--- src/rtl/lsu_pkg.sv ---
// Shared funct3 encodings, FSM state encoding and request classification for the load/store unit.
package lsu_pkg;

    localparam logic [2:0] F3_B  = 3'b000;
    localparam logic [2:0] F3_H  = 3'b001;
    localparam logic [2:0] F3_W  = 3'b010;
    localparam logic [2:0] F3_BU = 3'b100;
    localparam logic [2:0] F3_HU = 3'b101;

    typedef enum logic [2:0] {
        S_IDLE,
        S_RD0,
        S_RD1,
        S_WR0,
        S_WR1,
        S_RESP
    } state_t;

    typedef struct packed {
        logic legal;
        logic misal;
    } req_class_t;

    function automatic req_class_t classify(input logic we, input logic [2:0] f3, input logic [1:0] off);
        req_class_t c;
        if (we)
            c.legal = (f3 == F3_B) || (f3 == F3_H) || (f3 == F3_W);
        else
            c.legal = (f3 == F3_B) || (f3 == F3_H) || (f3 == F3_W) || (f3 == F3_BU) || (f3 == F3_HU);
        c.misal = ((f3[1:0] == 2'b01) && off[0]) || ((f3[1:0] == 2'b10) && (off != 2'b00));
        return c;
    endfunction

endpackage

--- src/rtl/lsu_lane_align.sv ---
// Combinational byte-lane steering: extracts/extends load data from a {hi,lo} word pair and
// merges store data into the old words (read-modify-write), for any byte offset.
module lsu_lane_align
    import lsu_pkg::*;
(
    input  logic [31:0] lo,
    input  logic [31:0] hi,
    input  logic [1:0]  off,
    input  logic [2:0]  funct3,
    input  logic [31:0] wdata,
    input  logic        sel_hi,
    output logic [31:0] ld_data,
    output logic [31:0] st_word
);

    logic [4:0]  sh;
    logic [63:0] pair;
    logic [31:0] shifted;
    logic [31:0] mask;
    logic [63:0] mask64;
    logic [63:0] data64;
    logic [63:0] merged;

    assign sh      = {off, 3'b000};
    assign pair    = {hi, lo};
    assign shifted = 32'(pair >> sh);

    always_comb begin
        ld_data = shifted;
        case (funct3)
            F3_B:    ld_data = {{24{shifted[7]}}, shifted[7:0]};
            F3_BU:   ld_data = {24'b0, shifted[7:0]};
            F3_H:    ld_data = {{16{shifted[15]}}, shifted[15:0]};
            F3_HU:   ld_data = {16'b0, shifted[15:0]};
            default: ld_data = shifted;
        endcase
    end

    always_comb begin
        mask = 32'hFFFF_FFFF;
        case (funct3[1:0])
            2'b00:   mask = 32'h0000_00FF;
            2'b01:   mask = 32'h0000_FFFF;
            default: mask = 32'hFFFF_FFFF;
        endcase
    end

    // Lanes outside the access keep the previously read bytes.
    assign mask64  = {32'b0, mask} << sh;
    assign data64  = {32'b0, wdata} << sh;
    assign merged  = (pair & ~mask64) | (data64 & mask64);
    assign st_word = sel_hi ? merged[63:32] : merged[31:0];

endmodule

--- src/rtl/load_store_unit.sv ---
// Load/store stage: one request per IDLE handshake, aligned word accesses, single-cycle response.
// Misaligned accesses split across two words when LSU_MISALIGN_SPLIT_EN is defined, else fault.
module load_store_unit
    import lsu_pkg::*;
#(
    parameter int MEM_RD_LAT = 1,
    parameter int ADDR_W     = 32
) (
    input  logic              CLK,
    input  logic              RST,
    input  logic              req_valid,
    output logic              req_ready,
    input  logic              req_we,
    input  logic [2:0]        req_funct3,
    input  logic [ADDR_W-1:0] req_addr,
    input  logic [31:0]       req_wdata,
    output logic              resp_valid,
    output logic [31:0]       resp_rdata,
    output logic              resp_fault,
    output logic [ADDR_W-1:0] MemAddress,
    output logic [31:0]       MemWriteData,
    output logic              MemW,
    output logic [2:0]        MemFunct3,
    input  logic [31:0]       MemReadData
);

    localparam logic [1:0] CNT_INIT = 2'(MEM_RD_LAT - 1);

    state_t            state;
    logic [1:0]        cnt;
    logic [ADDR_W-1:0] addr_q;
    logic              we_q;
    logic [2:0]        f3_q;
    logic [31:0]       wdata_q;
    logic [31:0]       lo_q;
    logic [31:0]       hi_q;
    logic              fault_q;

    req_class_t        cls;
    logic              req_fault;
    logic [ADDR_W-1:0] req_word;
    logic [ADDR_W-1:0] word0;
    logic [31:0]       lo_in;
    logic [31:0]       hi_in;
    logic [31:0]       ld_data;
    logic [31:0]       st_word;

    assign MemFunct3 = F3_W;
    assign cls       = classify(req_we, req_funct3, req_addr[1:0]);
    assign req_word  = {req_addr[ADDR_W-1:2], 2'b00};
    assign word0     = {addr_q[ADDR_W-1:2], 2'b00};

`ifdef LSU_MISALIGN_SPLIT_EN
    logic              split_q;
    logic [ADDR_W-1:0] word1;
    assign word1     = word0 + ADDR_W'(4);
    assign req_fault = !cls.legal;
`else
    assign req_fault = !cls.legal || cls.misal;
`endif

    // The merge sees the word being captured this cycle so the write can issue on the next edge.
    assign lo_in = (state == S_RD0) ? MemReadData : lo_q;
    assign hi_in = (state == S_RD1) ? MemReadData : hi_q;

    lsu_lane_align u_align (
        .lo      (lo_in),
        .hi      (hi_in),
        .off     (addr_q[1:0]),
        .funct3  (f3_q),
        .wdata   (wdata_q),
        .sel_hi  (state == S_WR0),
        .ld_data (ld_data),
        .st_word (st_word)
    );

    always_ff @(posedge CLK or posedge RST) begin
        if (RST) begin
            state        <= S_IDLE;
            cnt          <= '0;
            addr_q       <= '0;
            we_q         <= 1'b0;
            f3_q         <= '0;
            wdata_q      <= '0;
            lo_q         <= '0;
            hi_q         <= '0;
            fault_q      <= 1'b0;
            req_ready    <= 1'b1;
            resp_valid   <= 1'b0;
            resp_rdata   <= '0;
            resp_fault   <= 1'b0;
            MemAddress   <= '0;
            MemWriteData <= '0;
            MemW         <= 1'b0;
`ifdef LSU_MISALIGN_SPLIT_EN
            split_q      <= 1'b0;
`endif
        end else begin
            resp_valid <= 1'b0;
            case (state)
                S_IDLE: if (req_valid) begin
                    req_ready <= 1'b0;
                    addr_q    <= req_addr;
                    we_q      <= req_we;
                    f3_q      <= req_funct3;
                    wdata_q   <= req_wdata;
                    fault_q   <= req_fault;
`ifdef LSU_MISALIGN_SPLIT_EN
                    split_q   <= cls.misal;
`endif
                    if (req_fault) begin
                        state <= S_RESP;
                    end else if (req_we && req_funct3 == F3_W && !cls.misal) begin
                        state        <= S_WR0;
                        MemW         <= 1'b1;
                        MemAddress   <= req_word;
                        MemWriteData <= req_wdata;
                    end else begin
                        state      <= S_RD0;
                        MemAddress <= req_word;
                        cnt        <= CNT_INIT;
                    end
                end
                S_RD0: if (cnt != 2'd0) begin
                    cnt <= cnt - 2'd1;
                end else begin
                    lo_q <= MemReadData;
`ifdef LSU_MISALIGN_SPLIT_EN
                    if (split_q) begin
                        state      <= S_RD1;
                        MemAddress <= word1;
                        cnt        <= CNT_INIT;
                    end else
`endif
                    if (we_q) begin
                        state        <= S_WR0;
                        MemW         <= 1'b1;
                        MemWriteData <= st_word;
                    end else begin
                        state <= S_RESP;
                    end
                end
`ifdef LSU_MISALIGN_SPLIT_EN
                S_RD1: if (cnt != 2'd0) begin
                    cnt <= cnt - 2'd1;
                end else begin
                    hi_q <= MemReadData;
                    if (we_q) begin
                        state        <= S_WR0;
                        MemW         <= 1'b1;
                        MemAddress   <= word0;
                        MemWriteData <= st_word;
                    end else begin
                        state <= S_RESP;
                    end
                end
                S_WR0: if (split_q) begin
                    state        <= S_WR1;
                    MemAddress   <= word1;
                    MemWriteData <= st_word;
                end else begin
                    state <= S_RESP;
                    MemW  <= 1'b0;
                end
                S_WR1: begin
                    state <= S_RESP;
                    MemW  <= 1'b0;
                end
`else
                S_WR0: begin
                    state <= S_RESP;
                    MemW  <= 1'b0;
                end
`endif
                S_RESP: begin
                    state      <= S_IDLE;
                    req_ready  <= 1'b1;
                    resp_valid <= 1'b1;
                    resp_fault <= fault_q;
                    resp_rdata <= (fault_q || we_q) ? 32'd0 : ld_data;
                end
                default: begin
                    state     <= S_IDLE;
                    req_ready <= 1'b1;
                    MemW      <= 1'b0;
                end
            endcase
        end
    end

endmodule
--- config.mk ---
export PLATFORM = asap7
export DESIGN_NAME = load_store_unit
export DESIGN_NICKNAME = d
export VERILOG_FILES = /design/src/rtl/lsu_pkg.sv /design/src/rtl/lsu_lane_align.sv /design/src/rtl/load_store_unit.sv
export SDC_FILE = /design/constraint.sdc
export NUM_CORES = 1
export LEC_CHECK = 0
export CORE_MARGIN = 0.75
export CORE_UTILIZATION = 50
export CORNER = TC
export DETAILED_ROUTE_END_ITERATION = 8
export DONT_BUFFER_PORTS = 1
export PLACE_DENSITY = 0.68
export SLEW_MARGIN = 20
export SYNTH_ARGS = -nofsm -noshare
export SYNTH_HDL_FRONTEND = slang
export SYNTH_HIERARCHICAL = 1
export SYNTH_MINIMUM_KEEP_SIZE = 0
export SYNTH_SLANG_ARGS = --single-unit
--- constraint.sdc ---
# times in ps, capacitances in fF
create_clock -name CLK -period 1050 [get_ports CLK]
set_clock_uncertainty 20 [all_clocks]
set_input_delay 157.5 -clock CLK [delete_from_list [all_inputs] [get_ports CLK]]
set_output_delay 157.5 -clock CLK [all_outputs]
set_load 1 [all_outputs]
==> impl_metrics.csv, run 1 <==
group,metric,value,unit
setup_path,worstPathArrival,632,ps
global_routing,grt.total_usage,0.126,
worst_hold_path,worstHoldStart,"MemAddress[31]",
power,swShare,0.413,
worst_hold_path,hold_depth,2,
layout,n_fill_cell,1865,
drt,dr.pass1.iters,5,
sta,hold_viol,0,
floorplanning,start_util,0.507,
synth,synth_area_leaders,"DFFASRHQNx1, OA21x2, AO21x1",
clocking,hold_buffers,0,
worst_hold_path,hp-class,"flip-flop to flip-flop",
drt,vias,12985,
drt,routed_wl,4330,um
layout,antennaDiodeCount,0,
power,p_per_area,7920,nW/um^2
power,power.total,1.44,mW
drt,remaining_drc_errors,0,
setup_path,r2r_cells,10,
placement,gp_congestion,0.642,
power,switchingPower,592,uW
floorplanning,die_area,402,sq um
synth,syn_avg_cell_area,0.128,sq um
sta,fin_setup_tns,0,ps
power,seq_power_share,0.261,
layout,num-nets-final,1539,
floorplanning,num_io_pins,206,
global_routing,grt_pass1_vias,11050,
setup_path,criticalPathCategory,"flip-flop to flip-flop",
placement,hpwl,3180,um
setup_path,r2r-end,"resp_rdata[23]",
clocking,cts_tree,"done",
worst_hold_path,holdPathEnd,"MemAddress[31]",
synth,synthArstFlopShare,1.00,
synth,syn_inst,1344,
clocking,clkLatencyLatePin,88,ps
floorplanning,fp.dieW,20.1,um
clocking,ctsRootBufferMaster,"BUFx4",
placement,io_buffers,0,
setup_path,reg2reg_from,"state[0]",
power,clkPwrFrac,0.112,
synth,yosys.cell_count.top_type,"OA21x2",
sta,fin_crit,585,ps
power,ir_worst_vdd,2.03,mV
power,pwr-share-comb,0.627,
synth,synth_top_area_share,0.383,
floorplanning,dieHeight,20.1,um
layout,area_delta_synth_final,5.24,%
synth,ys_types,34,
power,leakage,127,nW
sta,fmax,1.71,GHz
sta,slew_headroom,0.237,
sta,setup_viol,0,
sta,rsz0062_at_grt,"false",
global_routing,gr-total-overflow,0,
synth,synthTopCellsByCount,"OA21x2, AO21x1, DFFASRHQNx1",
global_routing,grt_pass1_wl,6360,um
power,internal_power,843,uW
setup_path,worst-path-max-fanout,37,
clocking,cts-htree-levels,4,
synth,synthFlopType,"DFFASRHQNx1",
synth,post-synth-top-area-cell,"DFFASRHQNx1",
layout,drive_above_1_share,0.314,
floorplanning,fp-row-count,68,
floorplanning,core_region_area,340,sq um
sta,worstMarginPinSlew,244,ps
drt,vias_per_cell,8.19,
global_routing,grt_start_max_net_pins,104,
flow_run,drv_cap,0,
synth,synth-warning-count,33,
sta,post-route-period-util,0.557,
layout,final_core_util,0.533,
clocking,clockBufferDepth,2,
setup_path,start_kind,"flip-flop",
sta,slew_violations,0,
setup_path,required,1097,ps
drt,drtAntennaViolNets,0,
run_status,status,"complete, no violations",
setup_path,worstSetupEndpointType,"flip-flop",
drt,drt_iter0_drc,419,
clocking,path_clk_slew,19,ps
synth,synth_area,172,sq um
clocking,ctsResizeCount,0,
synth,seq_area_frac_synth,0.383,
synth,synth.ff_latch_count,174,
setup_path,regToRegSetupSlack,465,ps
clocking,cts_setup_buffers,0,
drt,post_drt_wl_per_cell,2.73,um
clocking,cts_sinks,174,
clocking,numCtsBuffers,17,
==> flip-flops by register name, indices dropped and copies added (netlist names) <==
register and count:
addr_q 2, resp_valid 1, lo_q 32, resp_rdata 32
req_ready 1, MemAddress 30, cnt 2, f3_q 3
resp_fault 1, MemW 1, fault_q 1, MemWriteData 32
we_q 1, wdata_q 32, state 3
==> layout by cell type (no fill, tap or decap), types with 3 or more instances in the layout <==
cell,netlist,routed
OA21x2,218,218
AO21x1,179,179
TIEHIx1,1,175
DFFASRHQNx1,174,174
INVx1,147,144
AND2x2,124,124
NAND2x1,109,109
AND3x1,78,78
OR3x1,36,36
OR5x1,32,32
AO22x1,30,30
OA211x2,18,18
BUFx10,0,16
AO211x2,15,15
BUFx3,24,12
AO221x1,11,11
AO222x2,7,7
INVx2,4,6
OA222x2,6,6
OR2x2,5,5
INVx4,0,4
OR4x1,4,4
OAI21x1,4,4
OA22x2,4,4
TIELOx1,1,4
BUFx6f,12,4
INVx6,0,3
BUFx8,0,3
NOR2x1,3,3
==> cell type report <==
cell class / count / area [sq um] / area share
well taps: 136 / 3.97 / 0.0219
inverters: 151 / 6.74 / 0.0372
tie cells: 179 / 7.83 / 0.0432
flip-flops and latches: 174 / 66.0 / 0.364
clock buffers: 22 / 4.04 / 0.0223
clock inverters: 10 / 1.18 / 0.00651
repair buffers: 18 / 2.19 / 0.0121
multi-input cells: 895 / 89.4 / 0.493
==> power groups by stage <==
stage	clock network (mW)	logic (mW)	registers, mW
final	0.161	0.900	0.375
after global routing	0.169	0.932	0.379
after CTS	0.163	0.888	0.375
after detailed placement	0	0.885	0.380
after global placement	0	0.881	0.379
after floorplan	0	0.828	0.376
==> metal layers <==
layer,vias up,routed length [um],track usage
M1,4629,-,-
M2,7204,1510,0.293
M3,982,2080,0.247
M4,170,527,0.0380
M5,0,214,0.0442
M6,0,0,0
M7,-,0,0
==> metrics by stage <==
| stage | setup slack [ps] | cell area [sq um] | cells | hold WS (ps) |
|---|---|---|---|---|
| 2_1_floorplan | 211 | 180 | 1521 | 43.6 |
| 6_report | 465 | 181 | 1585 | 50.1 |
| 5_1_grt | 445 | 181 | 1585 | 47.1 |
| 3_3_place_gp | 449 | 175 | 1548 | 47.5 |
| 3_5_place_dp | 483 | 175 | 1550 | 48.8 |
| 4_1_cts | 478 | 181 | 1582 | 49.9 |
==> kinds of logic after synthesis <==
family / synth area share
buffers and inverters: 0.0977
other: 0.000508
DFF: 0.383
and+or+nand+nor: 0.210
AOI/OAI and AO/OA: 0.309
==> how the worst max path moves through the flow <==
stage	slack, ps	from	cells past startpoint	end
after CTS	478	state[0]	10	resp_rdata[11]
after global routing	445	state[0]	10	resp_rdata[23]
after global placement	449	state[0]	9	resp_rdata[13]
final	465	state[0]	10	resp_rdata[23]
after detailed placement	483	state[0]	10	resp_rdata[11]
after floorplan	211	RST	1	req_ready
==> critical path, stage by stage (launching register included) <==
cell and delay (ps):
DFFASRHQNx1 64, INVx2 54, NAND2x1 136, OA21x2 58
NAND2x1 10, OA211x2 46, AOI211x1 58, BUFx4f 43
OR3x1 19, AND3x1 23, AO21x1 17
No activity file was read; power rests on OpenSTA's default activity.
==> inputs of run 2 (changes only) <==
--- a/config.mk
+++ b/config.mk
@@ -10,7 +10,7 @@
 export CORNER = TC
 export DETAILED_ROUTE_END_ITERATION = 8
 export DONT_BUFFER_PORTS = 1
-export PLACE_DENSITY = 0.68
+export PLACE_DENSITY = 0.7
 export SLEW_MARGIN = 20
 export SYNTH_ARGS = -nofsm -noshare
 export SYNTH_HDL_FRONTEND = slang
==> constraint.sdc (replaced) <==
# times in ps, capacitances in fF
create_clock -name CLK -period 530 [get_ports CLK]
set_clock_uncertainty 20 [all_clocks]
set_input_delay 79.5 -clock CLK [delete_from_list [all_inputs] [get_ports CLK]]
set_output_delay 79.5 -clock CLK [all_outputs]
set_load 1 [all_outputs]
==> run 2 against run 1 <==
Compared with the run above:
- cell count is 15% higher
- count of clock-buffer cells in the layout is 1 lower
- fmax is 27% higher
- sequential cell count stayed put
- largest cell class unchanged
- cell area is 11% higher
- first-iteration DRC count is 11% higher
- sequential power is 98% higher
- combinational power is 120% higher
- critical path depth is 2 higher
==> impl_metrics.csv, run 2 (synthesis results as in run 1) <==
group,metric,value,unit
floorplanning,fp-row-count,68,
global_routing,m2_usage,0.320,
sta,slew_headroom,0.429,
floorplanning,die_area,402,sq um
sta,rsz0062_at_grt,"false",
layout,final_core_util,0.590,
placement,dp_slack,90.3,ps
clocking,cts-htree-levels,4,
layout,fin_area,201,sq um
placement,place_inst,1559,
sta,fin_hold_ws,4.26,ps
sta,slew_violations,0,
sta,post-route-period-util,0.866,
layout,drive_above_1_share,0.413,
global_routing,grt_pass1_vias,12581,
flow_run,drv_cap,0,
floorplanning,start_util,0.507,
clocking,path_clk_slew,23,ps
sta,worstMarginPinSlew,183,ps
clocking,cts_tree,"done",
clocking,clkLatencyLatePin,94,ps
layout,multi_input_comb_area,89.4,sq um
layout,antennaDiodeCount,0,
layout,n_fill_cell,1842,
run_status,status,"complete, no violations",
sta,fmax,2.18,GHz
clocking,ctsRootBufferMaster,"BUFx4",
drt,drt_iter0_drc,464,
placement,gp_congestion,0.647,
clocking,numCtsBuffers,17,
layout,final-seq-area,66.0,sq um
global_routing,grt_start_max_net_pins,100,
power,ir_worst_vdd,4.39,mV
setup_path,worstSetupEndpointType,"flip-flop",
layout,layout_common_cells,"BUFx2, OA21x2, AO21x1",
drt,drtAntennaViolNets,0,
worst_hold_path,hp-class,"input pin to flip-flop",
global_routing,gr-total-overflow,0,
layout,area_delta_synth_final,16.5,%
global_routing,busiest_layer,"M2",
drt,vias,14386,
drt,remaining_drc_errors,0,
sta,fin_crit,459,ps
drt,vias_per_cell,7.87,
placement,io_buffers,0,
sta,fin_setup_tns,0,ps
setup_path,start_kind,"flip-flop",
floorplanning,num_io_pins,206,
floorplanning,dieHeight,20.1,um
setup_path,required,578,ps
drt,dr.pass1.iters,4,
sta,worst_slack,70.8,ps
sta,setup_viol,0,
power,leakage,146,nW
global_routing,grt_use_m4,0.0414,
floorplanning,core_region_area,340,sq um
drt,post_drt_wl_per_cell,2.62,um
floorplanning,fp.dieW,20.1,um
setup_path,criticalPathCategory,"flip-flop to flip-flop",
global_routing,grt_pass1_wl,7070,um
global_routing,grt.total_usage,0.141,
layout,layout_commonest_cell,"BUFx2",
placement,dpl_cell_area,176,sq um
clocking,cts_sinks,174,
layout,num-nets-final,1782,
power,power.total,3.07,mW
layout,instances_no_fill,1828,
setup_path,worst-path-max-fanout,47,
global_routing,grt_util_m3,0.292,
sta,hold_viol,0,
placement,hpwl,3290,um
power,p_per_area,15300,nW/um^2
clocking,clockBufferDepth,2,
setup_path,worstPathArrival,507,ps
drt,routed_wl,4790,um
## run 2: power by group
part	leakage (nW)	internal [mW]	total [mW]	switching (mW)
Sequential	31.2	0.648	0.744	0.0955
Clock	7.98	0.179	0.350	0.170
Combinational	107	0.987	1.98	0.991
Total	146	1.81	3.07	1.26
## run 2: worst max-delay path, cell delays in order, from the launching register on
cell and delay, ps:
DFFASRHQNx1 81, AND2x2 33, NAND2x1 13, BUFx6f 30, NAND2x1 23, OA21x2 30, NAND2x1 10, OA211x2 43
AOI211x1 17, BUFx3 39, AO21x1 27, AND3x1 24, AO21x1 17
## run 2: cell type report
| class | instances | area share |
|---|---|---|
| Clock buffer | 21 | 0.0209 |
| Clock inverter | 11 | 0.0116 |
| Inverter | 151 | 0.0337 |
| Multi-Input combinational cell | 895 | 0.446 |
| Sequential cell | 174 | 0.329 |
| Tap cell | 136 | 0.0198 |
| Tie cell | 179 | 0.0390 |
| Timing Repair Buffer | 261 | 0.101 |
## run 2: path summary, 6_finish.rpt
path | from | endpoint | slack [ps] | cells after the start
worst max-delay path | state[2] | resp_rdata[8] | 71 | 12
worst min-delay path | req_addr[20] | MemAddress[20] | 4 | 3
worst max register to register | state[2] | resp_rdata[8] | 71 | 12
worst min register to register | MemW | MemW | 48 | 1
max in group asynchronous | RST | req_ready | 334 | 5
min in group asynchronous | RST | MemAddress[5] | 14 | 4
## run 2: layer usage
layer,routed length [um],part of all wire
M2,1600,0.33
M3,2410,0.50
M4,614,0.13
M5,168,0.035
M6,0,0
M7,3,0.00063
## run 2: repair_timing
action                    CTS  global route
hold endpoints to repair  194            61
setup buffers               0             0
resized for setup           0             0
hold buffers              204            32
==> inputs of run 3 (changes only) <==
--- a/config.mk
+++ b/config.mk
@@ -14,6 +14,4 @@
 export SLEW_MARGIN = 20
 export SYNTH_ARGS = -nofsm -noshare
 export SYNTH_HDL_FRONTEND = slang
-export SYNTH_HIERARCHICAL = 1
-export SYNTH_MINIMUM_KEEP_SIZE = 0
 export SYNTH_SLANG_ARGS = --single-unit
==> run 3 against run 2 <==
Compared with the run above:
- worst setup slack improved by 26 ps
- first-iteration DRC count decreased by 10%
- fmax increased by 5.9%
- utilization about the same
- power decreased by 14%
- combinational power decreased by 21%
- cell area decreased by 11%
- via count decreased by 14%
- highest routed layer is now M5
==> impl_metrics.csv, run 3 <==
group,metric,value,unit
synth,synth.ff_latch_count,174,
setup_path,worst-path-max-fanout,38,
clocking,clockBufferDepth,2,
synth,post-synth-top-area-cell,"DFFASRHQNx1",
floorplanning,dieHeight,19.0,um
setup_path,cpMaxStageDelayCell,"OR3x1",
floorplanning,core_region_area,301,sq um
synth,ys_types,38,
sta,fin_setup_tns,0,ps
drt,drtAntennaViolNets,0,
layout,num-nets-final,1549,
synth,synthFlopType,"DFFASRHQNx1",
drt,vias_per_cell,7.82,
placement,gp_congestion,0.593,
flow_run,drv_cap,0,
setup_path,crit_path_cell_trace,"BUFx3 > OA21x2 > AND2x2 > OR3x1 > INVx2 > OA21x2",
synth,seq_area_frac_synth,0.432,
setup_path,cp_num_buf_inv,2,
power,leakage,120,nW
clocking,cts_sinks,174,
global_routing,grt_util_m3,0.263,
clocking,clkLatencyLatePin,88,ps
setup_path,criticalPathCategory,"flip-flop to flip-flop",
sta,rsz0062_at_grt,"false",
synth,syn_avg_cell_area,0.134,sq um
setup_path,slowest_delay,82,ps
synth,yosys.cell_count.top_type,"DFFASRHQNx1",
clocking,cts_setup_buffers,0,
setup_path,start_kind,"flip-flop",
clocking,ctsRootBufferMaster,"BUFx4",
global_routing,m2_usage,0.327,
drt,dr.pass1.iters,5,
layout,final-seq-area,66.0,sq um
synth,synth-warning-count,1,
synth,synth_area_leaders,"DFFASRHQNx1, OA21x2, AO21x1",
synth,synth_area,153,sq um
drt,drt_iter0_drc,416,
sta,hold_viol,0,
sta,setup_viol,0,
global_routing,grt_pass1_vias,10854,
sta,slew_violations,0,
setup_path,cp_top_family,"buffers and inverters",
floorplanning,die_area,360,sq um
drt,post_drt_wl_per_cell,2.59,um
setup_path,required,577,ps
floorplanning,num_io_pins,206,
clocking,cts-htree-levels,4,
layout,fin_area,178,sq um
global_routing,grt.total_usage,0.137,
placement,dpl_cell_area,159,sq um
global_routing,busiest_layer,"M2",
setup_path,worstPathArrival,480,ps
global_routing,grt_pass1_wl,6180,um
layout,area_delta_synth_final,16.4,%
sta,worstMarginPinSlew,203,ps
sta,slew_headroom,0.366,
drt,vias,12407,
synth,synthArstFlopShare,1.00,
power,p_per_area,14900,nW/um^2
layout,multi_input_comb_area,72.7,sq um
global_routing,grt_start_max_net_pins,78,
layout,layout_common_cells,"BUFx2, TIEHIx1, DFFASRHQNx1",
drt,routed_wl,4110,um
floorplanning,fp.dieW,19.0,um
sta,fin_hold_ws,3.44,ps
placement,place_inst,1373,
sta,fmax,2.31,GHz
floorplanning,fp-row-count,64,
sta,post-route-period-util,0.818,
placement,hpwl,2790,um
setup_path,crit_path_frequent_cell,"OA21x2",
layout,antennaDiodeCount,0,
layout,layout_commonest_cell,"BUFx2",
layout,drive_above_1_share,0.387,
drt,remaining_drc_errors,0,
layout,instances_no_fill,1586,
power,ir_worst_vdd,5.94,mV
placement,io_buffers,0,
sta,fin_crit,433,ps
synth,synthTopCellsByCount,"DFFASRHQNx1, OA21x2, INVx1",
layout,n_fill_cell,1610,
synth,synth_top_area_share,0.432,
global_routing,grt_use_m4,0.0476,
clocking,numCtsBuffers,17,
clocking,path_clk_slew,18,ps
run_status,status,"complete, no violations",
floorplanning,start_util,0.507,
synth,syn_inst,1142,
global_routing,gr-total-overflow,0,
worst_hold_path,hp-class,"input pin to flip-flop",
setup_path,worstSetupEndpointType,"flip-flop",
clocking,cts_tree,"done",
setup_path,regToRegSetupSlack,97,ps
power,power.total,2.65,mW
-- run 3: cell count changes after synthesis, moves of 14 or more --
cell,change
AND2x2,-78
OA21x2,-52
BUFx3,-16
OR3x1,+17
OR2x2,+27
AO21x1,-54
AO22x1,-21
AO211x2,-14
AND3x1,-66
OA211x2,+41
OR5x1,-31
AO32x1,+23
-- run 3: repair_timing --
item                                    4_1_cts  5_1_grt
resized for setup                             0        0
hold buffers                                179        3
endpoints found under the setup margin        0        0
hold endpoints to repair                    179        3
-- run 3: path summary, 6_finish.rpt --
| path | startpoint | endpoint | depth (start not counted) |
|---|---|---|---|
| max in group asynchronous | RST | resp_rdata[22] | 4 |
| max | state[0] | MemWriteData[22] | 6 |
| max reg2reg | state[0] | MemWriteData[22] | 6 |
| min | req_addr[1] | addr_q[1] | 2 |
| min reg2reg | MemWriteData[18] | MemWriteData[18] | 1 |
| min in group asynchronous | RST | MemWriteData[19] | 3 |
-- run 3: worst reg2reg max path, stage delays in order, from the launching register on --
cell and delay [ps]:
DFFASRHQNx1 62, BUFx3 57, OA21x2 43, AND2x2 23
OR3x1 83, INVx2 81, OA21x2 44
-- run 3: cell type report --
class | instances | area share
clock buffers | 18 | 0.0199
well taps | 128 | 0.0210
flip-flops and latches | 174 | 0.371
multi-input cells | 721 | 0.409
repair buffers | 203 | 0.0859
inverters | 150 | 0.0374
clock inverters | 13 | 0.0120
tie cells | 179 | 0.0440
-- run 3: cell families after synthesis --
family / share of synthesized area
AO/OA/AOI/OAI: 0.314
other: 0.000572
buffers and inverters: 0.0918
AND/OR/NAND/NOR: 0.162
flip-flops: 0.432
-- run 3: per-layer routing --
metal | wire length (um) | up-vias | share of wire
M1 | - | 4349 | -
M2 | 1400 | 6699 | 0.34
M3 | 1930 | 1211 | 0.47
M4 | 621 | 148 | 0.15
M5 | 151 | 0 | 0.037
M6 | 0 | 0 | 0
M7 | 0 | - | 0
-- run 3: per-stage QoR --
| step | worst slack, ps | utilization |
|---|---|---|
| after CTS | 105 | 0.589 |
| after floorplan | 98.7 | - |
| final | 96.6 | 0.590 |
| after global placement | 109 | 0.527 |
| after detailed placement | 107 | 0.527 |
| after global routing | 88.0 | 0.590 |
-- run 3: power breakdown --
part	internal (mW)	switching [mW]	total, mW
Sequential	0.646	0.116	0.762
Clock	0.153	0.165	0.317
Combinational	0.801	0.774	1.57
Total	1.60	1.05	2.65
